## src/rtl/cache_mem_arbiter.sv

```systemverilog
// cache_mem_arbiter: shares one burst memory port between icache line refills and dcache refills/writebacks.
// Optional macro ARB_ROUND_ROBIN_EN alternates the winner on simultaneous requests; otherwise the dcache wins ties.
module cache_mem_arbiter #(
    parameter int ADDR_W = 32,
    parameter int DATA_W = 32,
    parameter int BEATS  = 4
) (
    input  logic              clk,
    input  logic              reset,
    // icache request / response
    input  logic              ic_req_valid,
    output logic              ic_req_ready,
    input  logic [ADDR_W-1:0] ic_req_addr,
    output logic              ic_resp_valid,
    output logic [DATA_W-1:0] ic_resp_data,
    output logic              ic_resp_last,
    // dcache request / write data / response
    input  logic              dc_req_valid,
    output logic              dc_req_ready,
    input  logic              dc_req_rw,
    input  logic [ADDR_W-1:0] dc_req_addr,
    input  logic              dc_wdata_valid,
    output logic              dc_wdata_ready,
    input  logic [DATA_W-1:0] dc_wdata,
    output logic              dc_resp_valid,
    output logic [DATA_W-1:0] dc_resp_data,
    output logic              dc_resp_last,
    // backing memory
    output logic              mem_req_valid,
    input  logic              mem_req_ready,
    output logic              mem_req_rw,
    output logic [ADDR_W-1:0] mem_req_addr,
    output logic              mem_wdata_valid,
    input  logic              mem_wdata_ready,
    output logic [DATA_W-1:0] mem_wdata,
    input  logic              mem_resp_valid,
    input  logic [DATA_W-1:0] mem_resp_data,
    // status
    output logic              busy,
    output logic              grant,
    output logic              proto_err
);

    localparam int CNT_W      = (BEATS > 1) ? $clog2(BEATS) : 1;
    localparam int LINE_BYTES = BEATS * DATA_W / 8;
    localparam int OFF_W      = (LINE_BYTES > 1) ? $clog2(LINE_BYTES) : 0;
    localparam logic [ADDR_W-1:0] ADDR_MASK = ~((ADDR_W'(1) << OFF_W) - ADDR_W'(1));
    localparam logic [CNT_W-1:0]  LAST_CNT  = CNT_W'(BEATS - 1);

    typedef enum logic [1:0] {
        S_IDLE  = 2'd0,
        S_ISSUE = 2'd1,
        S_WDATA = 2'd2,
        S_RDATA = 2'd3
    } state_t;

    state_t            r_state;
    state_t            w_state_nxt;
    logic [CNT_W-1:0]  r_cnt;
    logic [CNT_W-1:0]  w_cnt_nxt;
    logic [CNT_W-1:0]  w_cnt_inc;
    logic [ADDR_W-1:0] r_addr;
    logic              r_rw;
    logic              r_grant;
    logic              r_proto_err;
    logic              w_pick_dc;
    logic              w_pick_ic;
    logic              w_accept;
    logic              w_cnt_last;

    // Handshakes: a transfer happens in a cycle where valid and ready are both 1; a valid
    // source holds its payload until then. Response beats have no ready and cannot stall.
`ifdef ARB_ROUND_ROBIN_EN
    logic r_last_grant;

    assign w_pick_dc = dc_req_valid && (!ic_req_valid || !r_last_grant);

    always_ff @(posedge clk) begin
        if (!reset) begin
            r_last_grant <= 1'b1;
        end else if (w_accept) begin
            r_last_grant <= w_pick_dc;
        end
    end
`else
    assign w_pick_dc = dc_req_valid;
`endif

    assign w_pick_ic  = ic_req_valid && !w_pick_dc;
    assign w_accept   = (r_state == S_IDLE) && (ic_req_valid || dc_req_valid);
    assign w_cnt_last = (r_cnt == LAST_CNT);
    assign w_cnt_inc  = w_cnt_last ? '0 : r_cnt + CNT_W'(1);

    assign busy      = (r_state != S_IDLE);
    assign grant     = r_grant;
    assign proto_err = r_proto_err;

    always_comb begin
        w_state_nxt     = r_state;
        w_cnt_nxt       = r_cnt;
        ic_req_ready    = 1'b0;
        dc_req_ready    = 1'b0;
        ic_resp_valid   = 1'b0;
        ic_resp_data    = '0;
        ic_resp_last    = 1'b0;
        dc_resp_valid   = 1'b0;
        dc_resp_data    = '0;
        dc_resp_last    = 1'b0;
        dc_wdata_ready  = 1'b0;
        mem_req_valid   = 1'b0;
        mem_req_rw      = 1'b0;
        mem_req_addr    = '0;
        mem_wdata_valid = 1'b0;
        mem_wdata       = '0;
        case (r_state)
            S_IDLE: begin
                ic_req_ready = w_pick_ic;
                dc_req_ready = w_pick_dc;
                if (w_accept) begin
                    w_state_nxt = S_ISSUE;
                end
            end
            S_ISSUE: begin
                mem_req_valid = 1'b1;
                mem_req_rw    = r_rw;
                mem_req_addr  = r_addr;
                if (mem_req_ready) begin
                    w_cnt_nxt   = '0;
                    w_state_nxt = r_rw ? S_WDATA : S_RDATA;
                end
            end
            S_WDATA: begin
                mem_wdata_valid = dc_wdata_valid;
                dc_wdata_ready  = mem_wdata_ready;
                mem_wdata       = dc_wdata;
                if (dc_wdata_valid && mem_wdata_ready) begin
                    w_cnt_nxt = w_cnt_inc;
                    if (w_cnt_last) begin
                        w_state_nxt = S_IDLE;
                    end
                end
            end
            S_RDATA: begin
                if (mem_resp_valid) begin
                    // Only the burst owner sees the beat; the other cache's valid stays low.
                    if (r_grant) begin
                        dc_resp_valid = 1'b1;
                        dc_resp_data  = mem_resp_data;
                        dc_resp_last  = w_cnt_last;
                    end else begin
                        ic_resp_valid = 1'b1;
                        ic_resp_data  = mem_resp_data;
                        ic_resp_last  = w_cnt_last;
                    end
                    w_cnt_nxt = w_cnt_inc;
                    if (w_cnt_last) begin
                        w_state_nxt = S_IDLE;
                    end
                end
            end
            default: begin
                w_state_nxt = S_IDLE;
            end
        endcase
    end

    always_ff @(posedge clk) begin
        if (!reset) begin
            r_state     <= S_IDLE;
            r_cnt       <= '0;
            r_addr      <= '0;
            r_rw        <= 1'b0;
            r_grant     <= 1'b0;
            r_proto_err <= 1'b0;
        end else begin
            r_state     <= w_state_nxt;
            r_cnt       <= w_cnt_nxt;
            r_proto_err <= r_proto_err | (mem_resp_valid && (r_state != S_RDATA));
            if (w_accept) begin
                // Bursts always start on a line boundary; the icache only ever reads.
                r_addr  <= (w_pick_dc ? dc_req_addr : ic_req_addr) & ADDR_MASK;
                r_rw    <= w_pick_dc & dc_req_rw;
                r_grant <= w_pick_dc;
            end
        end
    end

endmodule
```

## config.mk

```make
export PLATFORM = asap7
export DESIGN_NAME = cache_mem_arbiter
export DESIGN_NICKNAME = d
export VERILOG_FILES = /design/src/rtl/cache_mem_arbiter.sv
export SDC_FILE = /design/constraint.sdc
export NUM_CORES = 1
export LEC_CHECK = 0
export CELL_PAD_IN_SITES_DETAIL_PLACEMENT = 2
export CELL_PAD_IN_SITES_GLOBAL_PLACEMENT = 2
export CORE_MARGIN = 1.2
export CORE_UTILIZATION = 32
export CORNER = BC
export DETAILED_ROUTE_END_ITERATION = 12
export DONT_BUFFER_PORTS = 1
export GPL_ROUTABILITY_DRIVEN = 0
export HOLD_SLACK_MARGIN = 2.0
export PLACE_DENSITY_LB_ADDON = 0.1
export SYNTH_ARGS = -nofsm -noshare
export SYNTH_HDL_FRONTEND = slang
export SYNTH_SLANG_ARGS = --single-unit
```

## constraint.sdc

```tcl
# times in ps, capacitances in fF
create_clock -name clk -period 200 [get_ports clk]
set_input_delay 20 -clock clk [delete_from_list [all_inputs] [get_ports clk]]
set_output_delay 20 -clock clk [all_outputs]
set_load 0.5 [all_outputs]
```

==> impl_metrics.py, run 1 <==
metrics = {
    "power": {
        "total_power_mw": 0.969,
        "power_density_mw_per_mm2": 20300,
        "p_seq_frac": 0.397,
        "swShare": 0.340,
        "pwr-share-comb": 0.401,
        "peakVddDrop_v": 0.00660,
        "p_sw_mw": 0.329,
        "clock_power_share": 0.202,
        "p_leak_nw": 33.3,
        "p_int_mw": 0.639,
    },
    "yosys": {
        "syn_avg_cell_area_um2": 0.110,
        "synthTopCellsByArea": "DFFHQNx1 26%, AND2x2 21%, OA211x2 9.2%",
        "synth_top_area_share": 0.260,
        "ys_types": 22,
        "yosys_register_bits": 35,
        "synth_area_um2": 39.2,
        "synth-seq-area-share": 0.260,
        "yosysWarnings": 1,
        "synth_top_area_cell": "DFFHQNx1",
        "syn-instance-count": 356,
    },
    "grt": {
        "overflow": 0,
        "grt_usage": 0.0824,
        "grt_max_degree": 36,
        "grt_pass1_vias": 3384,
        "grt_pass1_wl_um": 1910,
    },
    "worst_hold_path": {
        "hold_class": "in2reg",
    },
    "clock_tree": {
        "clk_path_buf_depth": 2,
        "cts_sinks": 35,
        "clk_pin_slew_ps": 16,
        "htree_levels": 2,
        "clk_latency_ps": 40,
        "cts_tree": "built",
        "cts_root_buf": "BUFx4",
        "numCtsBuffers": 5,
    },
    "outcome": {
        "violations": "setup timing",
        "status": "finished with violations",
    },
    "timing": {
        "hold_slack_ps": 3.16,
        "final.period_utilization": 1.02,
        "rsz0062_at_grt": "yes",
        "slew_headroom": 0.739,
        "clock.fmax_ghz": 4.92,
        "worst_pin_slew_ps": 83.6,
        "finClkSkew_ps": 2.09,
        "hold_viol": 0,
        "min_period_ps": 203,
        "finalSetupViolCount": 50,
        "setup_slack_ps": -3.34,
        "tns_ps": -94.5,
        "drv_slew": 0,
    },
    "setup_path": {
        "cp_slowest_cell": "DFFHQNx1",
        "crit_path_end_kind": "primary output",
        "crit_path_cell_trace": "BUFx3 > OR3x2 > NOR2x2 > BUFx6f > AND2x4",
        "path_max_fanout": 8,
        "start_kind": "register",
        "max_stage_delay_ps": 39,
        "crit_buf_inv": 2,
        "cp.required_ps": 180,
        "path_class": "reg2out",
        "worstPathArrival_ps": 183,
        "cp_top_family": "simple AND/OR/NAND/NOR gates",
    },
    "finish": {
        "drive_above_1_share": 0.537,
        "final_nets": 527,
        "nFillCells": 771,
        "antenna_cells": 0,
        "area_growth_pct": 21.6,
        "post-route-util": 0.401,
    },
    "die": {
        "die_w_um": 13.5,
        "dieArea_um2": 181,
        "initial_core_util": 0.330,
        "core_area_um2": 119,
        "die_h_um": 13.5,
        "num_io_pins": 278,
        "num_rows": 40,
    },
    "placed_design": {
        "io_buffer_count": 0,
        "dp_slack_ps": 23.5,
        "dp_hpwl_um": 978,
    },
    "detailed_routing": {
        "post_drt_wl_per_cell_um": 2.90,
        "via_count": 3315,
        "route.detailed.drc": 0,
        "drt_iter0_drc": 67,
        "routed_wl_um": 1370,
        "vias_per_cell": 7.04,
        "ant_nets": 0,
        "drtPass1Iterations": 5,
    },
    "job": {
        "maxCapViolCount": 0,
    },
}
cell families after synthesis:
logic type	synth area share
other cells	0.00112
compound gates	0.198
buf+inv	0.0911
simple gates	0.450
flops	0.260
cell usage after synthesis (all sizes together):
cell and count:
AND2 97, AND3 40, AO21 29, AO22 1, AO32 1, AOI21 1, AOI221 2, BUF 37
DFFHQN 35, INV 10, NAND2 29, NAND3 1, NOR2 32, OA21 7, OA211 31, OAI21 1
OR3 1, TIELO 1
layout by cell type (no fill, tap or decap):
| cell type | n |
|---|---|
| DFFHQNx1 | 34 |
| OA21x2 | 7 |
| BUFx4f | 2 |
| AO21x1 | 29 |
| AO22x1 | 1 |
| BUFx6f | 14 |
| AND2x4 | 41 |
| INVx2 | 1 |
| INVx1 | 9 |
| AOI21x1 | 1 |
| NAND2x1 | 28 |
| AND3x1 | 40 |
| BUFx3 | 10 |
| BUFx4 | 5 |
| TIELOx1 | 4 |
| NAND2x2 | 1 |
| DFFHQNx2 | 1 |
| AND2x2 | 56 |
| NOR2x1 | 30 |
| OA211x2 | 31 |
| AOI221x1 | 2 |
| BUFx12 | 1 |
| OR3x2 | 1 |
| NAND3x1 | 1 |
| NOR2x2 | 2 |
| AO32x1 | 1 |
| OAI21x1 | 1 |
| BUFx2 | 37 |
layout make-up:
type | instances | area [um^2] | area share
clock buffers | 8 | 0.889 | 0.0187
inverters | 10 | 0.452 | 0.00948
multi-input cells | 273 | 27.9 | 0.585
flip-flops and latches | 35 | 10.2 | 0.214
well taps | 80 | 2.33 | 0.0489
tie cells | 4 | 0.175 | 0.00367
repair buffers | 61 | 5.70 | 0.120
per-stage QoR:
step	area [um^2]	cells
floorplan	39.3	359
global placement	40.0	414
detailed placement	40.0	414
CTS	46.4	469
global route	47.7	471
finish	47.7	471
sequential cells by signal, summed over array words and instances (netlist names):
signal and cells:
r_rw 1, r_addr 28, r_cnt 2, r_state 2
proto_err 1, grant 1
timing repair:
action / 4_1_cts / 5_1_grt
gates cloned: 7 / 1
hold buffers: 35 / 0
endpoints found under the hold margin: 34 / 0
resized for setup: 44 / 23
setup endpoints to repair: 128 / 91
setup buffers: 5 / 1
pin swaps: 18 / 26
power groups by stage:
stage               Combinational [mW]  Clock (mW)  Sequential (mW)
floorplan                        0.332           0            0.391
global placement                 0.338           0            0.396
finish                           0.389       0.195            0.385
CTS                              0.387       0.199            0.385
detailed placement               0.340           0            0.396
global route                     0.411       0.206            0.388
path summary, 6_finish.rpt:
path | from | cells after the start | slack [ps] | end
worst max register to register | r_state[1] | 8 | 10 | r_rw
worst max-delay path | r_state[1] | 5 | -3 | dc_resp_data[26]
worst min register to register | proto_err | 2 | 49 | proto_err
worst min-delay path | mem_resp_valid | 3 | 3 | proto_err
worst register-to-register path, stage delays in order (launching register included):
cell and delay (ps):
DFFHQNx1 41, BUFx3 15, BUFx3 13, AND2x4 17, OAI21x1 24, BUFx6f 28, AO32x1 27, BUFx2 13
AND2x2 13
per-layer routing:
metal / track usage / routed length (um)
M6: 0 / 0
M7: 0 / 0
M2: 0.161 / 454
M5: 0.0428 / 126
M4: 0.0553 / 222
M3: 0.149 / 564
Power figures use the tool's default switching activity.
==> inputs of run 2 (changes only) <==
--- a/config.mk
+++ b/config.mk
@@ -7,6 +7,7 @@
 export LEC_CHECK = 0
 export CELL_PAD_IN_SITES_DETAIL_PLACEMENT = 2
 export CELL_PAD_IN_SITES_GLOBAL_PLACEMENT = 2
+export CORE_ASPECT_RATIO = 0.7
 export CORE_MARGIN = 1.2
 export CORE_UTILIZATION = 32
 export CORNER = BC
@@ -14,7 +15,7 @@
 export DONT_BUFFER_PORTS = 1
 export GPL_ROUTABILITY_DRIVEN = 0
 export HOLD_SLACK_MARGIN = 2.0
-export PLACE_DENSITY_LB_ADDON = 0.1
+export PLACE_DENSITY = 0.91
 export SYNTH_ARGS = -nofsm -noshare
 export SYNTH_HDL_FRONTEND = slang
 export SYNTH_SLANG_ARGS = --single-unit
==> impl_metrics.py, run 2 (synthesized netlist as in run 1, its figures left out) <==
metrics = {
    "power": {
        "p_leak_nw": 29.2,
        "peakVddDrop_v": 0.00511,
        "power_density_mw_per_mm2": 23100,
        "swShare": 0.327,
        "p_sw_mw": 0.334,
        "p_seq_frac": 0.378,
        "p_int_mw": 0.687,
        "clock_power_share": 0.256,
        "pwr-share-comb": 0.366,
    },
    "die": {
        "die_h_um": 11.7,
        "dieArea_um2": 182,
        "initial_core_util": 0.334,
        "die_w_um": 15.6,
        "core_area_um2": 117,
        "num_io_pins": 278,
        "num_rows": 33,
    },
    "timing": {
        "hold_viol": 0,
        "clock.fmax_ghz": 5.02,
        "worst_pin_slew_ps": 80.2,
        "slew_headroom": 0.749,
        "final.period_utilization": 0.996,
        "hold_slack_ps": 4.72,
        "finClkSkew_ps": 2.24,
        "tns_ps": 0,
        "drv_slew": 0,
        "finalSetupViolCount": 0,
        "min_period_ps": 199,
        "rsz0062_at_grt": "yes",
    },
    "clock_tree": {
        "cts_sinks": 35,
        "clk_latency_ps": 41,
        "htree_levels": 2,
        "cts_root_buf": "BUFx4",
        "numCtsBuffers": 5,
        "clk_path_buf_depth": 2,
        "cts_tree": "built",
        "clk_pin_slew_ps": 16,
    },
    "setup_path": {
        "worstPathArrival_ps": 179,
        "cp_slowest_cell": "DFFHQNx2",
        "cp.required_ps": 180,
        "crit_buf_inv": 1,
        "path_max_fanout": 18,
        "start_kind": "register",
        "crit_path_end_kind": "primary output",
        "rr_worst_depth": 7,
        "r2r_start": "r_state[1]",
        "max_stage_delay_ps": 49,
        "startpoint": "r_state[1]",
        "path_class": "reg2out",
        "worst-path-stages": 4,
        "crit_path_cell_trace": "OR3x1 > NOR2x1 > BUFx6f > AND2x2",
        "cp_top_family": "simple AND/OR/NAND/NOR gates",
    },
    "finish": {
        "area_growth_pct": 12.5,
        "stdcell_area_um2": 44.1,
        "final_common_cell": "AND2x2",
        "antenna_cells": 0,
        "largest-register": "r_addr",
        "final_nets": 520,
        "post-route-util": 0.376,
        "largest_register_ffs": 28,
        "drive_above_1_share": 0.518,
        "reg_top3": "r_addr: 28 flops, r_cnt: 2 flops, r_state: 2 flops",
        "most-common-layout-cells": "96 x AND2x2, 40 x AND3x1, 38 x BUFx2, 33 x DFFHQNx1, 32 x NOR2x1",
    },
    "placed_design": {
        "placed_cell_area_um2": 39.4,
        "io_buffer_count": 0,
        "dp_hpwl_um": 1120,
    },
    "detailed_routing": {
        "via_count": 3350,
        "wl_m4_um": 258,
        "highest_layer": "M5",
        "drt-m2-wl_um": 464,
        "drtPass1Iterations": 3,
        "vias_per_cell": 7.44,
        "ant_nets": 0,
        "post_drt_wl_per_cell_um": 3.21,
        "m3_length_um": 572,
        "route.detailed.drc": 0,
        "routed_wl_um": 1450,
        "drt_iter0_drc": 123,
    },
    "job": {
        "maxCapViolCount": 0,
    },
    "grt": {
        "grt_pass1_wl_um": 2010,
        "grt_usage": 0.0876,
        "overflow": 0,
        "grt_max_degree": 38,
        "grt_pass1_vias": 3429,
    },
    "worst_hold_path": {
        "hold_depth": 2,
        "min_from": "reset",
        "hold_class": "in2reg",
    },
    "outcome": {
        "status": "finished clean",
    },
}
-- run 2: changes by cell type in the layout (fill, tap and decap cells not counted), moves of 2 or more --
cell    before  now
NOR2x1      30   32
BUFx3       10    8
NOR2x2       2    0
AND2x2      56   96
AND2x4      41    1
BUFx6f      14    6
-- run 2: final timing paths --
kind                                         end  slack [ps]
worst max-delay path            ic_resp_data[15]         0.9
worst min-delay path                  r_state[0]           5
worst max register to register              r_rw          27
worst min register to register         proto_err          49
-- run 2: power groups by stage --
stage	combinational (mW)	clock (mW)	sequential (mW)
finish	0.374	0.261	0.386
global route	0.395	0.272	0.389
CTS	0.368	0.264	0.387
detailed placement	0.337	0	0.397
global placement	0.329	0	0.396
floorplan	0.332	0	0.391
-- run 2: per-stage QoR --
| stage | worst slack (ps) | cells | power, mW |
|---|---|---|---|
| 2_1_floorplan | 39.2 | 359 | 0.723 |
| 3_3_place_gp | 35.1 | 399 | 0.725 |
| 3_5_place_dp | 32.4 | 399 | 0.734 |
| 4_1_cts | 0.334 | 446 | 1.02 |
| 5_1_grt | -5.11 | 450 | 1.06 |
| 6_report | 0.880 | 450 | 1.02 |
-- run 2: timing repair --
| action | 4_1_cts | 5_1_grt |
|---|---|---|
| hold endpoints to repair | 34 | 1 |
| endpoints found under the setup margin | 96 | 96 |
| setup buffers | 3 | 0 |
| gates resized for setup | 2 | 8 |
| gates cloned | 0 | 3 |
| hold buffers | 36 | 1 |
-- run 2: worst register-to-register path, delay by kind of cell, from the launching register on --
kind | cells | stage delay [ps]
compound gates | 2 | 32
buf+inv | 3 | 55
flops | 1 | 49
simple gates | 2 | 30
-- run 2: layer usage --
metal / track usage / up-vias
M1: - / 1222
M3: 0.163 / 333
M4: 0.0736 / 130
M6: 0 / 0
M2: 0.154 / 1665
M7: 0 / -
M5: 0.0444 / 0
-- run 2: area by class of cell --
cell class | count | area (um^2)
Clock buffer | 8 | 1.25
Timing Repair Buffer | 54 | 4.71
Inverter | 10 | 0.437
Tie cell | 4 | 0.175
Tap cell | 66 | 1.92
Multi-Input combinational cell | 273 | 25.4
Sequential cell | 35 | 10.2
Fill cell | 730 | 73.3
==> inputs of run 3 (changes only) <==
--- a/config.mk
+++ b/config.mk
@@ -5,17 +5,18 @@
 export SDC_FILE = /design/constraint.sdc
 export NUM_CORES = 1
 export LEC_CHECK = 0
+export ABC_AREA = 1
 export CELL_PAD_IN_SITES_DETAIL_PLACEMENT = 2
 export CELL_PAD_IN_SITES_GLOBAL_PLACEMENT = 2
 export CORE_ASPECT_RATIO = 0.7
 export CORE_MARGIN = 1.2
-export CORE_UTILIZATION = 32
+export CORE_UTILIZATION = 33
 export CORNER = BC
 export DETAILED_ROUTE_END_ITERATION = 12
 export DONT_BUFFER_PORTS = 1
 export GPL_ROUTABILITY_DRIVEN = 0
 export HOLD_SLACK_MARGIN = 2.0
-export PLACE_DENSITY = 0.91
+export PLACE_DENSITY = 0.93
 export SYNTH_ARGS = -nofsm -noshare
 export SYNTH_HDL_FRONTEND = slang
 export SYNTH_SLANG_ARGS = --single-unit
==> impl_metrics.py, run 3 <==
metrics = {
    "finish": {
        "antenna_cells": 0,
        "seqCellArea_um2": 10.2,
        "post-route-util": 0.407,
        "largest-register": "r_addr",
        "largest_register_ffs": 28,
        "area_growth_pct": 20.4,
        "nFillCells": 751,
        "final_common_cell": "AND2x2",
        "multi_input_area_um2": 28.0,
        "most-common-layout-cells": "89 x AND2x2, 38 x AND3x1, 33 x DFFHQNx1, 32 x AO21x1, 32 x NAND2x1",
        "drive_above_1_share": 0.555,
        "reg_top3": "r_addr: 28 flops, r_cnt: 2 flops, r_state: 2 flops",
        "fin_cells": 486,
        "final_nets": 554,
    },
    "yosys": {
        "syn_avg_cell_area_um2": 0.111,
        "yosysMostFrequentCell": "AND2x2",
        "synthArstFlopShare": 0,
        "yosysWarnings": 1,
        "syn-instance-count": 371,
        "synth_top_area_cell": "DFFHQNx1",
        "ys_types": 26,
        "synthTopCellsByCount": "95 x AND2x2, 40 x AND3x1, 36 x NOR2x1",
        "synth_flop_cell": "DFFHQNx1",
        "synth-seq-area-share": 0.247,
        "yosys_register_bits": 35,
        "synth_area_um2": 41.3,
        "synthTopCellsByArea": "DFFHQNx1 25%, AND2x2 20%, AND3x1 8.5%",
        "synth_top_area_share": 0.247,
    },
    "power": {
        "p_int_mw": 0.962,
        "pwr-share-comb": 0.565,
        "clock_power_share": 0.125,
        "power_density_mw_per_mm2": 33000,
        "p_sw_mw": 0.676,
        "p_leak_nw": 34.7,
        "swShare": 0.413,
        "p_seq_frac": 0.310,
        "peakVddDrop_v": 0.00574,
    },
    "timing": {
        "hold_slack_ps": 5.05,
        "tns_ps": 0,
        "worst_pin_slew_ps": 90.9,
        "drv_slew": 0,
        "slew_headroom": 0.716,
        "min_period_ps": 195,
        "setup_slack_ps": 5.24,
        "clock.fmax_ghz": 5.13,
        "finalSetupViolCount": 0,
        "final.period_utilization": 0.974,
        "rsz0062_at_grt": "yes",
        "finClkSkew_ps": 2.00,
        "hold_viol": 0,
    },
    "detailed_routing": {
        "post_drt_wl_per_cell_um": 3.15,
        "drt-m2-wl_um": 504,
        "ant_nets": 0,
        "routed_wl_um": 1530,
        "vias_per_cell": 7.23,
        "drt_iter0_drc": 65,
        "wl_m4_um": 240,
        "m3_length_um": 648,
        "drtPass1Iterations": 4,
        "via_count": 3512,
        "route.detailed.drc": 0,
    },
    "die": {
        "die_h_um": 11.8,
        "die_w_um": 15.8,
        "initial_core_util": 0.338,
        "dieArea_um2": 185,
        "core_area_um2": 122,
        "num_io_pins": 278,
        "num_rows": 34,
    },
    "clock_tree": {
        "htree_levels": 2,
        "numCtsBuffers": 5,
        "clk_path_buf_depth": 2,
        "cts_sinks": 35,
        "cts_tree": "built",
        "clk_latency_ps": 41,
        "cts_root_buf": "BUFx4",
        "clk_pin_slew_ps": 17,
    },
    "grt": {
        "grtUsagem4": 0.0656,
        "grt_max_degree": 35,
        "grt_pass1_wl_um": 2030,
        "grt_pass1_vias": 3502,
        "overflow": 0,
        "m2_usage": 0.161,
        "grt_usage": 0.0877,
        "busiest_layer": "M3",
        "grt.m3_usage": 0.164,
    },
    "outcome": {
        "status": "finished clean",
    },
    "setup_path": {
        "crit_buf_inv": 4,
        "path_class": "reg2reg",
        "cp.required_ps": 240,
        "worstPathArrival_ps": 235,
        "crit_path_end_kind": "register",
        "cp_top_family": "buffers and inverters",
        "max_stage_delay_ps": 51,
        "r2r_start": "r_state[1]",
        "cp_common_cell": "BUFx3",
        "start_kind": "register",
        "startpoint": "r_state[1]",
        "cp_slowest_cell": "DFFHQNx2",
        "crit_path_cell_trace": "BUFx3 > BUFx3 > NAND2x2 > NOR2x2 > INVx4 > BUFx3 > NAND2x1 > OA211x2",
        "path_max_fanout": 16,
    },
    "worst_hold_path": {
        "min_from": "dc_req_rw",
        "hold_class": "in2reg",
    },
    "job": {
        "maxCapViolCount": 0,
    },
    "placed_design": {
        "dp_hpwl_um": 1110,
        "io_buffer_count": 0,
        "place_inst": 419,
        "dp_slack_ps": 1.65,
    },
}
==> run 3: cell count changes in the layout (fill, tap and decap cells not counted), moves of 5 or more <==
cell / delta
NOR2x2: +18
AND2x4: +5
NOR2x1: -12
OA21x2: -6
BUFx2: -7
BUFx3: +13
AND2x2: -7
==> run 3: through the flow <==
stage,instance area (um^2),total power [mW]
2_1_floorplan,41.4,1.20
3_3_place_gp,41.2,1.19
3_5_place_dp,41.2,1.21
4_1_cts,46.0,1.51
5_1_grt,49.7,1.69
6_report,49.7,1.64
==> run 3: layout make-up <==
type	count	share of cell area
sequential	35	0.206
timing repair inverter	1	0.00117
clock buffer	7	0.0173
tie	4	0.00352
clock inverter	1	0.00147
timing repair buffer	71	0.149
multi-input combinational	283	0.564
tap	68	0.0399
inverter	16	0.0182
==> run 3: worst reg2reg max path: cells and delay by family (launching register included) <==
| kind | cells | stage delay, ps |
|---|---|---|
| flip-flops | 1 | 51 |
| buffers and inverters | 4 | 81 |
| AND/OR/NAND/NOR | 3 | 36 |
| AO/OA/AOI/OAI | 1 | 26 |
==> run 3: worst paths after layout <==
check | endpoint | slack [ps] | cells after the start
min | r_rw | 5 | 3
max reg2reg | r_addr[22] | 5 | 8
max | r_addr[22] | 5 | 8
min reg2reg | r_cnt[0] | 57 | 2
==> run 3: routing by layer <==
metal  part of all wire  up-vias
M7                    0        -
M6                    0        0
M5                0.089        0
M4                 0.16      136
M3                 0.42      328
M2                 0.33     1754
M1                    -     1294
==> run 3: cells by family (layout without fill, tap and decap cells) <==
kind of cell | count (synthesis) | after routing | share of synthesized area
compound gates | 72 | 72 | 0.182
buf+inv | 52 | 96 | 0.110
flops | 35 | 35 | 0.247
other cells | 1 | 4 | 0.00106
simple gates | 211 | 211 | 0.460
==> run 3: power groups by stage <==
stage	Combinational, mW	Clock, mW	Sequential (mW)
6_report	0.926	0.204	0.508
4_1_cts	0.803	0.205	0.498
3_5_place_dp	0.703	0	0.507
5_1_grt	0.964	0.214	0.513
3_3_place_gp	0.685	0	0.505
2_1_floorplan	0.709	0	0.494
==> run 3: what timing repair did <==
action                                 in CTS  in global routing
cloned                                      3                  7
resized for setup                          15                 46
pin swaps                                   2                  9
setup buffers                              11                  9
setup endpoints to repair                 113                114
endpoints found under the hold margin      35                  0
hold buffers                               31                  0
